===== src/rtl/cpu_speed_pkg.sv =====
// cpu_speed_pkg: shared state encodings, mux select constants and width helper
// for the CPU speed switch controller.
package cpu_speed_pkg;

   typedef enum logic [1:0] {
      ST_IDLE     = 2'd0,
      ST_WAIT_BUS = 2'd1,
      ST_SWITCH   = 2'd2,
      ST_SETTLE   = 2'd3
   } state_e;

   localparam logic SEL_CLK1 = 1'b1;
   localparam logic SEL_CLK2 = 1'b0;

   // Bits needed to hold values 0..v-1; never less than one bit.
   function automatic int unsigned clog2(input int unsigned v);
      int unsigned r;
      r = 1;
      while ((32'd1 << r) < v) r++;
      return r;
   endfunction

endpackage


===== src/rtl/sync_debounce.sv =====
// sync_debounce: 2-flop synchroniser followed by a debounce counter; the output
// only follows the input after DEBOUNCE_CYCLES consecutive stable cycles.
module sync_debounce
   import cpu_speed_pkg::*;
#(
   parameter int unsigned DEBOUNCE_CYCLES = 65536,
   parameter logic        RESET_VAL       = 1'b1
) (
   input  logic clk_i,
   input  logic rst_ni,
   input  logic d_i,
   output logic q_o
);

   localparam int unsigned     CW      = clog2(DEBOUNCE_CYCLES);
   localparam logic [CW-1:0]   CNT_MAX = CW'(DEBOUNCE_CYCLES - 1);

   logic [1:0]    sync_q;
   logic          sw_s;
   logic          db_q, db_d;
   logic [CW-1:0] cnt_q, cnt_d;

   assign sw_s = sync_q[1];
   assign q_o  = db_q;

   // Any sample matching the accepted level restarts the stability window.
   always_comb begin
      db_d  = db_q;
      cnt_d = '0;
      if (sw_s != db_q) begin
         if (cnt_q == CNT_MAX) db_d = sw_s;
         else cnt_d = cnt_q + 1'b1;
      end
   end

   always_ff @(posedge clk_i or negedge rst_ni) begin
      if (!rst_ni) begin
         sync_q <= {2{RESET_VAL}};
         db_q   <= RESET_VAL;
         cnt_q  <= '0;
      end else begin
         sync_q <= {sync_q[0], d_i};
         db_q   <= db_d;
         cnt_q  <= cnt_d;
      end
   end

endmodule


===== src/rtl/cpu_speed_ctrl.sv =====
// cpu_speed_ctrl: drives the glitch-free CPU clock mux select from the debounced
// panel switch, changing it only while the 68000 bus is idle.
module cpu_speed_ctrl
   import cpu_speed_pkg::*;
#(
   parameter int unsigned DEBOUNCE_CYCLES = 65536,
   parameter int unsigned SETTLE_CYCLES   = 16,
   parameter int unsigned IDLE_CYCLES     = 2
) (
   input  logic CLK,
   input  logic RESET_n,
   input  logic SWITCH_n,
   input  logic AS_n,
   output logic CPU_SPEED_SWITCH,
   output logic FAST,
   output logic BUSY
);

   localparam int unsigned   IW          = clog2(IDLE_CYCLES + 1);
   localparam int unsigned   SW          = clog2(SETTLE_CYCLES + 1);
   localparam logic [IW-1:0] IDLE_DONE   = IW'(IDLE_CYCLES);
   localparam logic [SW-1:0] SETTLE_DONE = SW'(SETTLE_CYCLES);

   state_e        state_q, state_d;
   logic          sel_q, sel_d;
   logic [IW-1:0] idle_q, idle_d, idle_inc;
   logic [SW-1:0] settle_q, settle_d, settle_inc;
   logic [1:0]    as_sync_q;
   logic          as_s, sw_db;

   sync_debounce #(
      .DEBOUNCE_CYCLES (DEBOUNCE_CYCLES),
      .RESET_VAL       (1'b1)
   ) u_sw (
      .clk_i  (CLK),
      .rst_ni (RESET_n),
      .d_i    (SWITCH_n),
      .q_o    (sw_db)
   );

   assign as_s       = as_sync_q[1];
   assign idle_inc   = idle_q + 1'b1;
   assign settle_inc = settle_q + 1'b1;

   always_comb begin
      state_d  = state_q;
      sel_d    = sel_q;
      idle_d   = '0;
      settle_d = '0;
      case (state_q)
         ST_IDLE:     if (sw_db != sel_q) state_d = ST_WAIT_BUS;
         ST_WAIT_BUS: begin
            idle_d = as_s ? idle_inc : '0;
            // A reverted switch wins over a completing idle window.
            if (sw_db == sel_q) state_d = ST_IDLE;
            else if (as_s && idle_inc == IDLE_DONE) state_d = ST_SWITCH;
         end
         ST_SWITCH:   begin
            sel_d   = sw_db;
            state_d = ST_SETTLE;
         end
         ST_SETTLE:   begin
            settle_d = settle_inc;
            if (settle_inc == SETTLE_DONE) state_d = ST_IDLE;
         end
         default:     state_d = ST_IDLE;
      endcase
   end

   always_ff @(posedge CLK or negedge RESET_n) begin
      if (!RESET_n) begin
         state_q   <= ST_IDLE;
         sel_q     <= SEL_CLK1;
         idle_q    <= '0;
         settle_q  <= '0;
         as_sync_q <= 2'b11;
      end else begin
         state_q   <= state_d;
         sel_q     <= sel_d;
         idle_q    <= idle_d;
         settle_q  <= settle_d;
         as_sync_q <= {as_sync_q[0], AS_n};
      end
   end

   assign CPU_SPEED_SWITCH = sel_q;
   assign FAST             = (sel_q == SEL_CLK2);
   assign BUSY             = (state_q != ST_IDLE);

endmodule

===== config.mk =====
export PLATFORM = ihp-sg13g2
export DESIGN_NAME = cpu_speed_ctrl
export DESIGN_NICKNAME = d
export VERILOG_FILES = /design/src/rtl/cpu_speed_pkg.sv /design/src/rtl/sync_debounce.sv /design/src/rtl/cpu_speed_ctrl.sv
export SDC_FILE = /design/constraint.sdc
export NUM_CORES = 1
export LEC_CHECK = 0
export BUFFER_PORTS_ARGS = -buffer_cell sg13g2_buf_2
export CAP_MARGIN = 30
export CORE_MARGIN = 17
export CORE_UTILIZATION = 30
export CTS_CLUSTER_DIAMETER = 30
export DETAILED_ROUTE_END_ITERATION = 6
export PLACE_DENSITY = 0.43
export SKIP_LAST_GASP = 1
export SLEW_MARGIN = 20
export SYNTH_ARGS = -nofsm -noshare
export SYNTH_HDL_FRONTEND = slang
export SYNTH_SLANG_ARGS = --single-unit

===== constraint.sdc =====
create_clock -name CLK -period 1.64 [get_ports CLK]
set_clock_uncertainty 0.05 [all_clocks]
set_input_delay 0.328 -clock CLK [delete_from_list [all_inputs] [get_ports CLK]]
set_output_delay 0.328 -clock CLK [all_outputs]
set_load 0.02 [all_outputs]

==> reports/summary.txt, run 1 <==
run status = finished, final reports clean
number of I/O pins = 7
Clock Sinks = 31
max-cap viol count = 0
total congestion overflow = 0
synth top area cells = sg13g2_dfrbpq_1 61%, sg13g2_nor2_1 6.7%, sg13g2_xnor2_1 6.4%
Total Nets Final = 155
standard-cell row count = 23
core area = 0.00789 sq mm
CTS root buffer = sg13g2_buf_4
Avg Cell Area, Syn = 19.2 sq um
CP max FO = 8
number of register bits inferred by synthesis = 31
wire length of the first global-routing pass = 5.59 mm
R2R setup slack = 0.52 ns
final worst-path setup slack = 0.525 ns
die height = 125 um
path category of the worst min-delay check = reg2reg
sequential element share of the synthesized area = 0.607
vias per cell = 5.91
Slew HR = 0.875
final total negative setup slack = 0 ns
latest clock arrival within the worst-skew pair = 0.22 ns
IO Port Bufs = 6
Routed wire per std cell = 22.1 um
number of levels the H-tree was split into = 3
share of the synthesized area in the top cell type = 0.607
Static Leak = 331 nW
post-detailed-route count of antenna-violating nets = 0
setup repair after global routing missed its margin = false
Layout fillers = 513
buffer levels on the longest clock path = 2
leading cell types by count after synthesis = 31 x sg13g2_dfrbpq_1, 23 x sg13g2_nor2_1, 11 x sg13g2_xnor2_1
routability cong. = 0.450
highest attainable clock frequency = 897 MHz
kind of critical path = reg2reg
worst ir drop on vdd = 5.87 mV
width of the die = 125 um
FF-to-FF path depth = 5
endpoint of the lowest-slack register-to-register path = u_sw.cnt_q[13]$_DFF_PN0_
data required time of the worst path = 1.69 ns
fraction of final layout cells with drive strength greater than 1 = 0.107
pins over their fanout limit = 0
top flip-flop cell by instance count after synthesis = sg13g2_dfrbpq_1
final count of negative-setup-slack endpoints = 0
area growth from synthesis to final layout = 8.48%
TritonCTS clock tree = built
most common cell in the synthesized netlist = sg13g2_dfrbpq_1
post-CTS setup buffer count = 0
Initial Utilization = 0.317
first-pass detailed-route iteration total = 4
post-route worst hold slack = 0.146 ns
Clk pin slew, worst setup/hold paths = 0.04 ns
final routed DRC violation total = 0
type of element launching the critical path = flop
num tapcells = 0
worst endpoint data arrival time = 1.16 ns
footprint of the flip-flops and latches = 0.00152 sq mm
placed wire-length estimate after detailed placement = 2.39 mm
Netlist cell types = 21
Detailed Route WL = 3.32 mm
hold buffers post-CTS = 0
area of the die = 0.0157 sq mm
number of global-route vias before repair = 921
worst slack at placement = 0.513 ns
launching instance or port of the critical path = u_sw.cnt_q[1]$_DFF_PN0_
fin crit share = 0.680
total via count in the routed design = 886
Diodes inserted = 0
CP Capture Point = u_sw.cnt_q[13]$_DFF_PN0_
violation count after the first detailed-routing iteration = 37
number of endpoints with negative hold slack in the final report = 0
post-synthesis net count = 134
pin count of the biggest net entering global routing = 9
Post-Syn Instances = 130
depth of the worst hold-timing path = 0
cell area power density = 531 mW/mm^2
Yosys warning count = 1
netlist area before placement = 0.00250 sq mm
slew at the pin closest to its max-slew limit = 0.314 ns
post-route minimum period = 1.12 ns
number of buffers added by the clock tree synthesis step = 9
number of antenna violations at the first check in global routing = 0
launching point of the worst reg2reg path = u_sw.cnt_q[1]$_DFF_PN0_
element type at the critical path end = flop
# resized after CTS = 0
count of final max-slew check failures = 0
Synth area leader = sg13g2_dfrbpq_1
overall global routing resource usage = 0.0344
multi-input combinational cell area = 927 sq um
==> cells in the final DEF (no fill, tap or decap), drive strengths merged <==
master and n:
xor2 8, nor2 23, xnor2 11, nand3 9
nand2 7, o21ai 5, nor4 3, or2 1
a21o 1, mux2 2, nand4 5, nor3 7
nor2b 2, buf 22, and2 1, inv 6
and4 1, dfrbpq 31, nand2b 5
==> layout make-up <==
cell class	count	share of cell area
flip-flops and latches	31	0.559
multi-input cells	91	0.342
clock buffers	9	0.0481
repair buffers	13	0.0388
inverters	5	0.0100
clock inverters	1	0.00201
==> worst max-delay path: stages, from the launching register on <==
cell             delay (ns)
sg13g2_dfrbpq_1        0.23
sg13g2_nand4_1         0.17
sg13g2_buf_1           0.17
sg13g2_nor4_1          0.23
sg13g2_nand2_1         0.09
sg13g2_o21ai_1         0.05
==> routing by layer <==
metal	wire length [um]	vias to the layer above	global-route usage	share of wire
Metal5	0	-	0	0
Metal4	2	0	0	0.00060
Metal3	1440	2	0.0594	0.43
Metal2	1880	383	0.0804	0.57
Metal1	-	501	-	-
==> through the flow <==
step	utilization	instance area, sq um	power [mW]	cells
6_report	0.344	2710	1.44	150
5_1_grt	0.344	2710	1.50	150
4_1_cts	0.344	2710	1.46	150
3_5_place_dp	0.327	2580	1.07	140
3_3_place_gp	0.327	2580	1.07	140
2_1_floorplan	-	2500	1.05	130
==> registers in the layout, summed over array words and instances (netlist names) <==
signal and count:
CPU_SPEED_SWITCH 1, state_q 2, u_sw.sync_q 2, u_sw.q_o 1, settle_q 5, as_sync_q 2
u_sw.cnt_q 16, idle_q 2
==> cell families (layout without fill, tap and decap cells) <==
kind of cell / count (synthesis) / in the layout / synth area share
buf+inv: 8 / 28 / 0.0225
compound gates: 6 / 6 / 0.0232
flops: 31 / 31 / 0.607
simple gates: 64 / 64 / 0.223
xor+xnor: 19 / 19 / 0.110
mux: 2 / 2 / 0.0145
==> power by group <==
group          switching [mW]  total [mW]  internal, mW
Sequential            0.00590        1.04          1.03
Combinational          0.0168      0.0255       0.00873
Clock                   0.179       0.381         0.202
Total                   0.202        1.44          1.24
==> worst min-delay path by stage <==
| stage | startpoint | end | slack [ns] |
|---|---|---|---|
| 2_1_floorplan | as_sync_q[0]$_DFF_PN1_ | as_sync_q[1]$_DFF_PN1_ | 0.13 |
| 3_3_place_gp | as_sync_q[0]$_DFF_PN1_ | as_sync_q[1]$_DFF_PN1_ | 0.14 |
| 3_5_place_dp | as_sync_q[0]$_DFF_PN1_ | as_sync_q[1]$_DFF_PN1_ | 0.13 |
| 4_1_cts | as_sync_q[0]$_DFF_PN1_ | as_sync_q[1]$_DFF_PN1_ | 0.15 |
| 5_1_grt | AS_n | as_sync_q[0]$_DFF_PN1_ | 0.13 |
| 6_report | as_sync_q[0]$_DFF_PN1_ | as_sync_q[1]$_DFF_PN1_ | 0.15 |
No activity file was read; power rests on OpenSTA's default activity.
==> run 2: changes to the inputs <==
Settings changed: PLACE_DENSITY 0.43 to 0.45.
Clock period 1.64 ns to 1.02 ns, I/O delays scaled along.
==> reports/summary.txt, run 2 (synthesis results as in run 1) <==
crit-path max cell delay = 0.21 ns (-0.02 ns)
violation count after the first detailed-routing iteration = 50 (+35%)
slew at the pin closest to its max-slew limit = 0.267 ns (-0.0466 ns)
area of the die = 0.0157 sq mm (unchanged)
worst-path cell with the longest stage delay = sg13g2_nor4_2
Largest register FFs = 16 (unchanged)
run status = finished, final reports clean
number of buffers added by the clock tree synthesis step = 9 (unchanged)
FF-to-FF path depth = 4 (-1)
Routed wire per std cell = 21.0 um (-5.2%)
highest attainable clock frequency = 987 MHz (+10%)
die height = 125 um (unchanged)
width of the die = 125 um (unchanged)
count of buffering cells on the critical path with inverters included = 0 (-1)
routability cong. = 0.448 (-0.62%)
cell area power density = 790 mW/mm^2 (+49%)
type of element launching the critical path = flop
post-route worst hold slack = 0.0364 ns (-0.110 ns)
endpoint of the lowest-slack register-to-register path = u_sw.q_o$_DFFE_PN1P_
post-detailed-route count of antenna-violating nets = 0 (unchanged)
kind of critical path = reg2reg
area growth from synthesis to final layout = 16.9%
Static Leak = 318 nW (-3.9%)
switching share of power = 0.134 (-0.00538)
total power of the final layout = 2.31 mW (+60%)
origin of the worst min-delay path = AS_n
Initial Utilization = 0.317 (unchanged)
final count of negative-setup-slack endpoints = 0 (unchanged)
num tapcells = 0 (unchanged)
Detailed Route WL = 3.57 mm (+7.4%)
power share of the combinational group = 0.023 (+0.005)
number of endpoints with negative hold slack in the final report = 0 (unchanged)
Total Nets Final = 175 (+13%)
total congestion overflow = 0 (unchanged)
worst min-delay path endpoint = as_sync_q[0]$_DFF_PN1_
depth of the worst hold-timing path = 2 (+2)
path category of the worst min-delay check = in2reg
IO Port Bufs = 6 (unchanged)
worst ir drop on vdd = 9.56 mV (+63%)
number of levels the H-tree was split into = 3 (unchanged)
kind of cell adding the most delay to the critical path = simple AND/OR/NAND/NOR gates
max-cap viol count = 0 (unchanged)
number of I/O pins = 7 (unchanged)
Diodes inserted = 0 (unchanged)
fin crit share = 0.993 (+0.313)
pins over their fanout limit = 0 (unchanged)
launching point of the worst reg2reg path = u_sw.cnt_q[12]$_DFF_PN0_
first-pass detailed-route iteration total = 4 (unchanged)
CTS root buffer = sg13g2_buf_4
count of final max-slew check failures = 0 (unchanged)
clock share of power = 0.258 (-0.006)
total via count in the routed design = 964 (+8.8%)
R2R setup slack = 0.007 ns (-0.52 ns)
CP max FO = 2 (-6)
register with the highest flop count = u_sw.cnt_q
fraction of power consumed by sequential logic = 0.719 (about the same)
leading cell types in the layout, fill and taps excluded = 25 x sg13g2_dfrbpq_1, 25 x sg13g2_buf_1, 23 x sg13g2_nor2_1
final routed DRC violation total = 0 (unchanged)
worst path cell trace = nand4_1 -> nor4_2 -> nand3_1 -> mux2_1
internal power = 2.00 mW (+61%)
registers with the most flip-flops = u_sw.cnt_q (16), settle_q (5)
core area = 0.00789 sq mm (unchanged)
number of global-route vias before repair = 970 (+5.3%)
cell depth of the worst setup path = 4 (-1)
latest clock arrival within the worst-skew pair = 0.22 ns (about the same)
standard-cell row count = 23 (unchanged)
post-route minimum period = 1.01 ns (-0.102 ns)
worst endpoint data arrival time = 1.06 ns (-0.10 ns)
net switching power = 311 uW (+54%)
Slew HR = 0.893 (+0.0186)
vias per cell = 5.67 (-4.0%)
element type at the critical path end = flop
data required time of the worst path = 1.07 ns (-0.62 ns)
Core Util, Final = 0.371 (+0.0267)
Clock Sinks = 31 (unchanged)
number of antenna violations at the first check in global routing = 0 (unchanged)
overall global routing resource usage = 0.0340 (-0.000391)
Clk pin slew, worst setup/hold paths = 0.04 ns (about the same)
pin count of the biggest net entering global routing = 9 (unchanged)
TritonCTS clock tree = built
wire length of the first global-routing pass = 5.72 mm (+2.3%)
buffer levels on the longest clock path = 2 (unchanged)
placed wire-length estimate after detailed placement = 2.52 mm (+5.4%)
setup repair after global routing missed its margin = true
fraction of final layout cells with drive strength greater than 1 = 0.176 (+0.0698)
-- run 2: cell count changes in the layout (fill, tap and decap cells not counted), sizes merged --
cell / change
buf: +20
-- run 2: what timing repair did --
action                                  4_1_cts  5_1_grt
setup buffers                                 0        7
hold buffers                                  0        0
pin swaps                                     0        6
gates resized for setup                       1       13
endpoints found under the setup margin        3       13
-- run 2: power groups by stage --
stage | logic, mW | registers (mW) | clock network [mW]
finish | 0.0533 | 1.66 | 0.597
detailed placement | 0.0508 | 1.68 | 0
global route | 0.0607 | 1.66 | 0.668
CTS | 0.0513 | 1.66 | 0.619
floorplan | 0.0154 | 1.68 | 0
global placement | 0.0500 | 1.68 | 0
-- run 2: cell type report --
class | count | area (sq um)
Sequential cell | 31 | 1530
Multi-Input combinational cell | 91 | 973
Clock inverter | 1 | 5.44
Fill cell | 511 | 4960
Timing Repair Buffer | 33 | 259
Inverter | 5 | 27.2
Clock buffer | 9 | 131
-- run 2: how the worst max path moves through the flow --
stage | startpoint | to | slack, ns
finish | u_sw.cnt_q[12]$_DFF_PN0_ | u_sw.q_o$_DFFE_PN1P_ | 0.007
global route | u_sw.cnt_q[12]$_DFF_PN0_ | u_sw.q_o$_DFFE_PN1P_ | -0.07
CTS | u_sw.cnt_q[3]$_DFF_PN0_ | u_sw.cnt_q[13]$_DFF_PN0_ | -0.02
detailed placement | u_sw.cnt_q[3]$_DFF_PN0_ | u_sw.cnt_q[13]$_DFF_PN0_ | -0.04
global placement | u_sw.cnt_q[3]$_DFF_PN0_ | u_sw.cnt_q[15]$_DFF_PN0_ | -0.02
floorplan | u_sw.cnt_q[1]$_DFF_PN0_ | u_sw.q_o$_DFFE_PN1P_ | 0.01
-- run 2: metal layers --
metal,global-route usage,vias to the layer above,routed length (um)
Metal5,0,-,0
Metal4,0,0,10
Metal3,0.0535,6,1440
Metal2,0.0864,417,2120
Metal1,-,541,-
-- run 2: stage by stage --
step / area, sq um / setup WS (ns) / setup TNS, ns / instances
global placement: 2670 / -0.0191 / -0.0308 / 153
global route: 2920 / -0.0681 / -0.229 / 170
CTS: 2810 / -0.0165 / -0.0290 / 163
floorplan: 2500 / 0.0105 / 0 / 130
detailed placement: 2670 / -0.0397 / -0.0713 / 153
finish: 2920 / 0.00709 / 0 / 170
==> run 3: changes to the inputs <==
Settings changed: CORE_UTILIZATION 30 to 53, MAX_ROUTING_LAYER set to Metal4, PLACE_DENSITY 0.45 to 0.74, REMOVE_ABC_BUFFERS set to 1.
==> reports/summary.txt, run 3 (synthesis results as in run 1) <==
number of levels the H-tree was split into = 3 (unchanged)
detailed-routing wirelength on Metal2 = 1.91 mm (-9.7%)
area of the die = 0.0105 sq mm (-33%)
final routed DRC violation total = 0 (unchanged)
Clk pin slew, worst setup/hold paths = 0.05 ns (about the same)
count of final max-slew check failures = 0 (unchanged)
worst endpoint data arrival time = 1.06 ns (about the same)
Detailed Route WL = 3.31 mm (-7.2%)
vias per cell = 6.09 (+7.3%)
final count of negative-setup-slack endpoints = 0 (unchanged)
Total Nets Final = 169 (-3.4%)
run status = finished, final reports clean
slew at the pin closest to its max-slew limit = 0.216 ns (-0.0513 ns)
pins over their fanout limit = 0 (unchanged)
latest clock arrival within the worst-skew pair = 0.22 ns (about the same)
element type at the critical path end = flop
highest attainable clock frequency = 996 MHz (+0.85%)
registers with the most flip-flops = u_sw.cnt_q (16), settle_q (5)
overall global routing resource usage = 0.0711 (+0.0371)
hold buffers post-CTS = 0 (unchanged)
number of endpoints with negative hold slack in the final report = 0 (unchanged)
Metal4 wirelength from detailed routing = 71 um (+610%)
post-detailed-route count of antenna-violating nets = 0 (unchanged)
CP max FO = 2 (unchanged)
Routed wire per std cell = 20.2 um (-3.8%)
TritonCTS clock tree = built
path category of the worst min-delay check = in2reg
placed wire-length estimate after detailed placement = 2.44 mm (-3.0%)
final worst-path setup slack = 0.0156 ns (+0.00849 ns)
fraction of final layout cells with drive strength greater than 1 = 0.140 (-0.0362)
total congestion overflow = 0 (unchanged)
standard-cell row count = 17 (-26%)
wire length of the first global-routing pass = 5.81 mm (+1.6%)
worst ir drop on vdd = 7.33 mV (-23%)
kind of critical path = reg2reg
register with the highest flop count = u_sw.cnt_q
number of non-filler instances in the completed layout = 164 (-3.5%)
width of the die = 103 um (-18%)
fin crit share = 0.985 (-0.00832)
Largest register FFs = 16 (unchanged)
buffer levels on the longest clock path = 2 (unchanged)
routability cong. = 0.574 (+28%)
type of element launching the critical path = flop
first-pass detailed-route iteration total = 4 (unchanged)
IO Port Bufs = 6 (unchanged)
Clock Sinks = 31 (unchanged)
top layer used by detailed routing = Metal4
Initial Utilization = 0.571 (+0.254)
placed cells = 152 (-0.65%)
number of antenna violations at the first check in global routing = 0 (unchanged)
final total negative setup slack = 0 ns (unchanged)
number of I/O pins = 7 (unchanged)
max-cap viol count = 0 (unchanged)
Slew HR = 0.914 (+0.0205)
Diodes inserted = 0 (unchanged)
leading cell type in the layout, fill and taps excluded = sg13g2_dfrbpq_1
num tapcells = 0 (unchanged)
number of global-route vias before repair = 1026 (+5.8%)
data required time of the worst path = 1.07 ns (about the same)
Static Leak = 111 nW (-65%)
pin count of the biggest net entering global routing = 9 (unchanged)
Core Util, Final = 0.641 (+0.270)
leading cell types in the layout, fill and taps excluded = 31 x sg13g2_dfrbpq_1, 23 x sg13g2_nor2_1, 17 x sg13g2_buf_2, 17 x sg13g2_buf_1, 11 x sg13g2_xnor2_1
number of buffers added by the clock tree synthesis step = 9 (unchanged)
worst slack at placement = -0.00395 ns (+0.0358 ns)
violation count after the first detailed-routing iteration = 64 (+28%)
total via count in the routed design = 998 (+3.5%)
post-route minimum period = 1.00 ns (-0.00849 ns)
die height = 103 um (-18%)
cell area power density = 758 mW/mm^2 (-4.0%)
setup repair after global routing missed its margin = true
area growth from synthesis to final layout = 12.3%
core area = 0.00438 sq mm (-44%)
routed length on Metal3 = 1.33 mm (-7.8%)
CTS root buffer = sg13g2_buf_2
-- run 3: path summary, 6_finish.rpt --
| path | start | to | slack [ns] | cells after the start |
|---|---|---|---|---|
| setup / recovery | u_sw.cnt_q[3]$_DFF_PN0_ | u_sw.q_o$_DFFE_PN1P_ | 0.02 | 4 |
| hold / removal | AS_n | as_sync_q[0]$_DFF_PN1_ | 0.03 | 2 |
| min in group asynchronous | RESET_n | u_sw.cnt_q[0]$_DFF_PN0_ | 0.12 | 1 |
| hold reg to reg | as_sync_q[0]$_DFF_PN1_ | as_sync_q[1]$_DFF_PN1_ | 0.14 | 0 |
| setup reg to reg | u_sw.cnt_q[3]$_DFF_PN0_ | u_sw.q_o$_DFFE_PN1P_ | 0.02 | 4 |
| max in group asynchronous | RESET_n | settle_q[0]$_DFF_PN0_ | 0.42 | 3 |
-- run 3: repair_timing --
item,in CTS,in global routing
gates resized for setup,2,3
pin swaps,0,5
setup endpoints to repair,2,9
setup buffers,0,2
-- run 3: metrics by stage --
stage	power (mW)	hold WS, ns	area [sq um]
detailed placement	1.73	0.138	2670
finish	2.13	0.0348	2810
CTS	2.15	0.0259	2780
floorplan	1.70	0.134	2470
global route	2.21	0.00159	2810
global placement	1.73	0.134	2660
-- run 3: routing by layer --
metal	global-route usage	up-vias
Metal5	-	-
Metal4	0	0
Metal3	0.0733	25
Metal2	0.139	447
Metal1	-	526
-- run 3: critical path: stages, from the launching register on --
cell             delay [ns]
sg13g2_dfrbpq_1        0.19
sg13g2_nand4_1         0.17
sg13g2_nor4_2          0.19
sg13g2_nand3_1         0.13
sg13g2_mux2_1          0.15
-- run 3: power breakdown --
group          switching [mW]  total (mW)  internal [mW]
registers             0.00443        1.65           1.65
logic                  0.0336      0.0525         0.0189
clock network           0.248       0.423          0.175
-- run 3: cell type report --
| cell class | instances | area, sq um |
|---|---|---|
| sequential | 31 | 1520 |
| clock buffer | 9 | 81.6 |
| fill | 214 | 1570 |
| clock inverter | 1 | 5.44 |
| timing repair buffer | 27 | 225 |
| inverter | 5 | 27.2 |
| multi-input combinational | 91 | 951 |
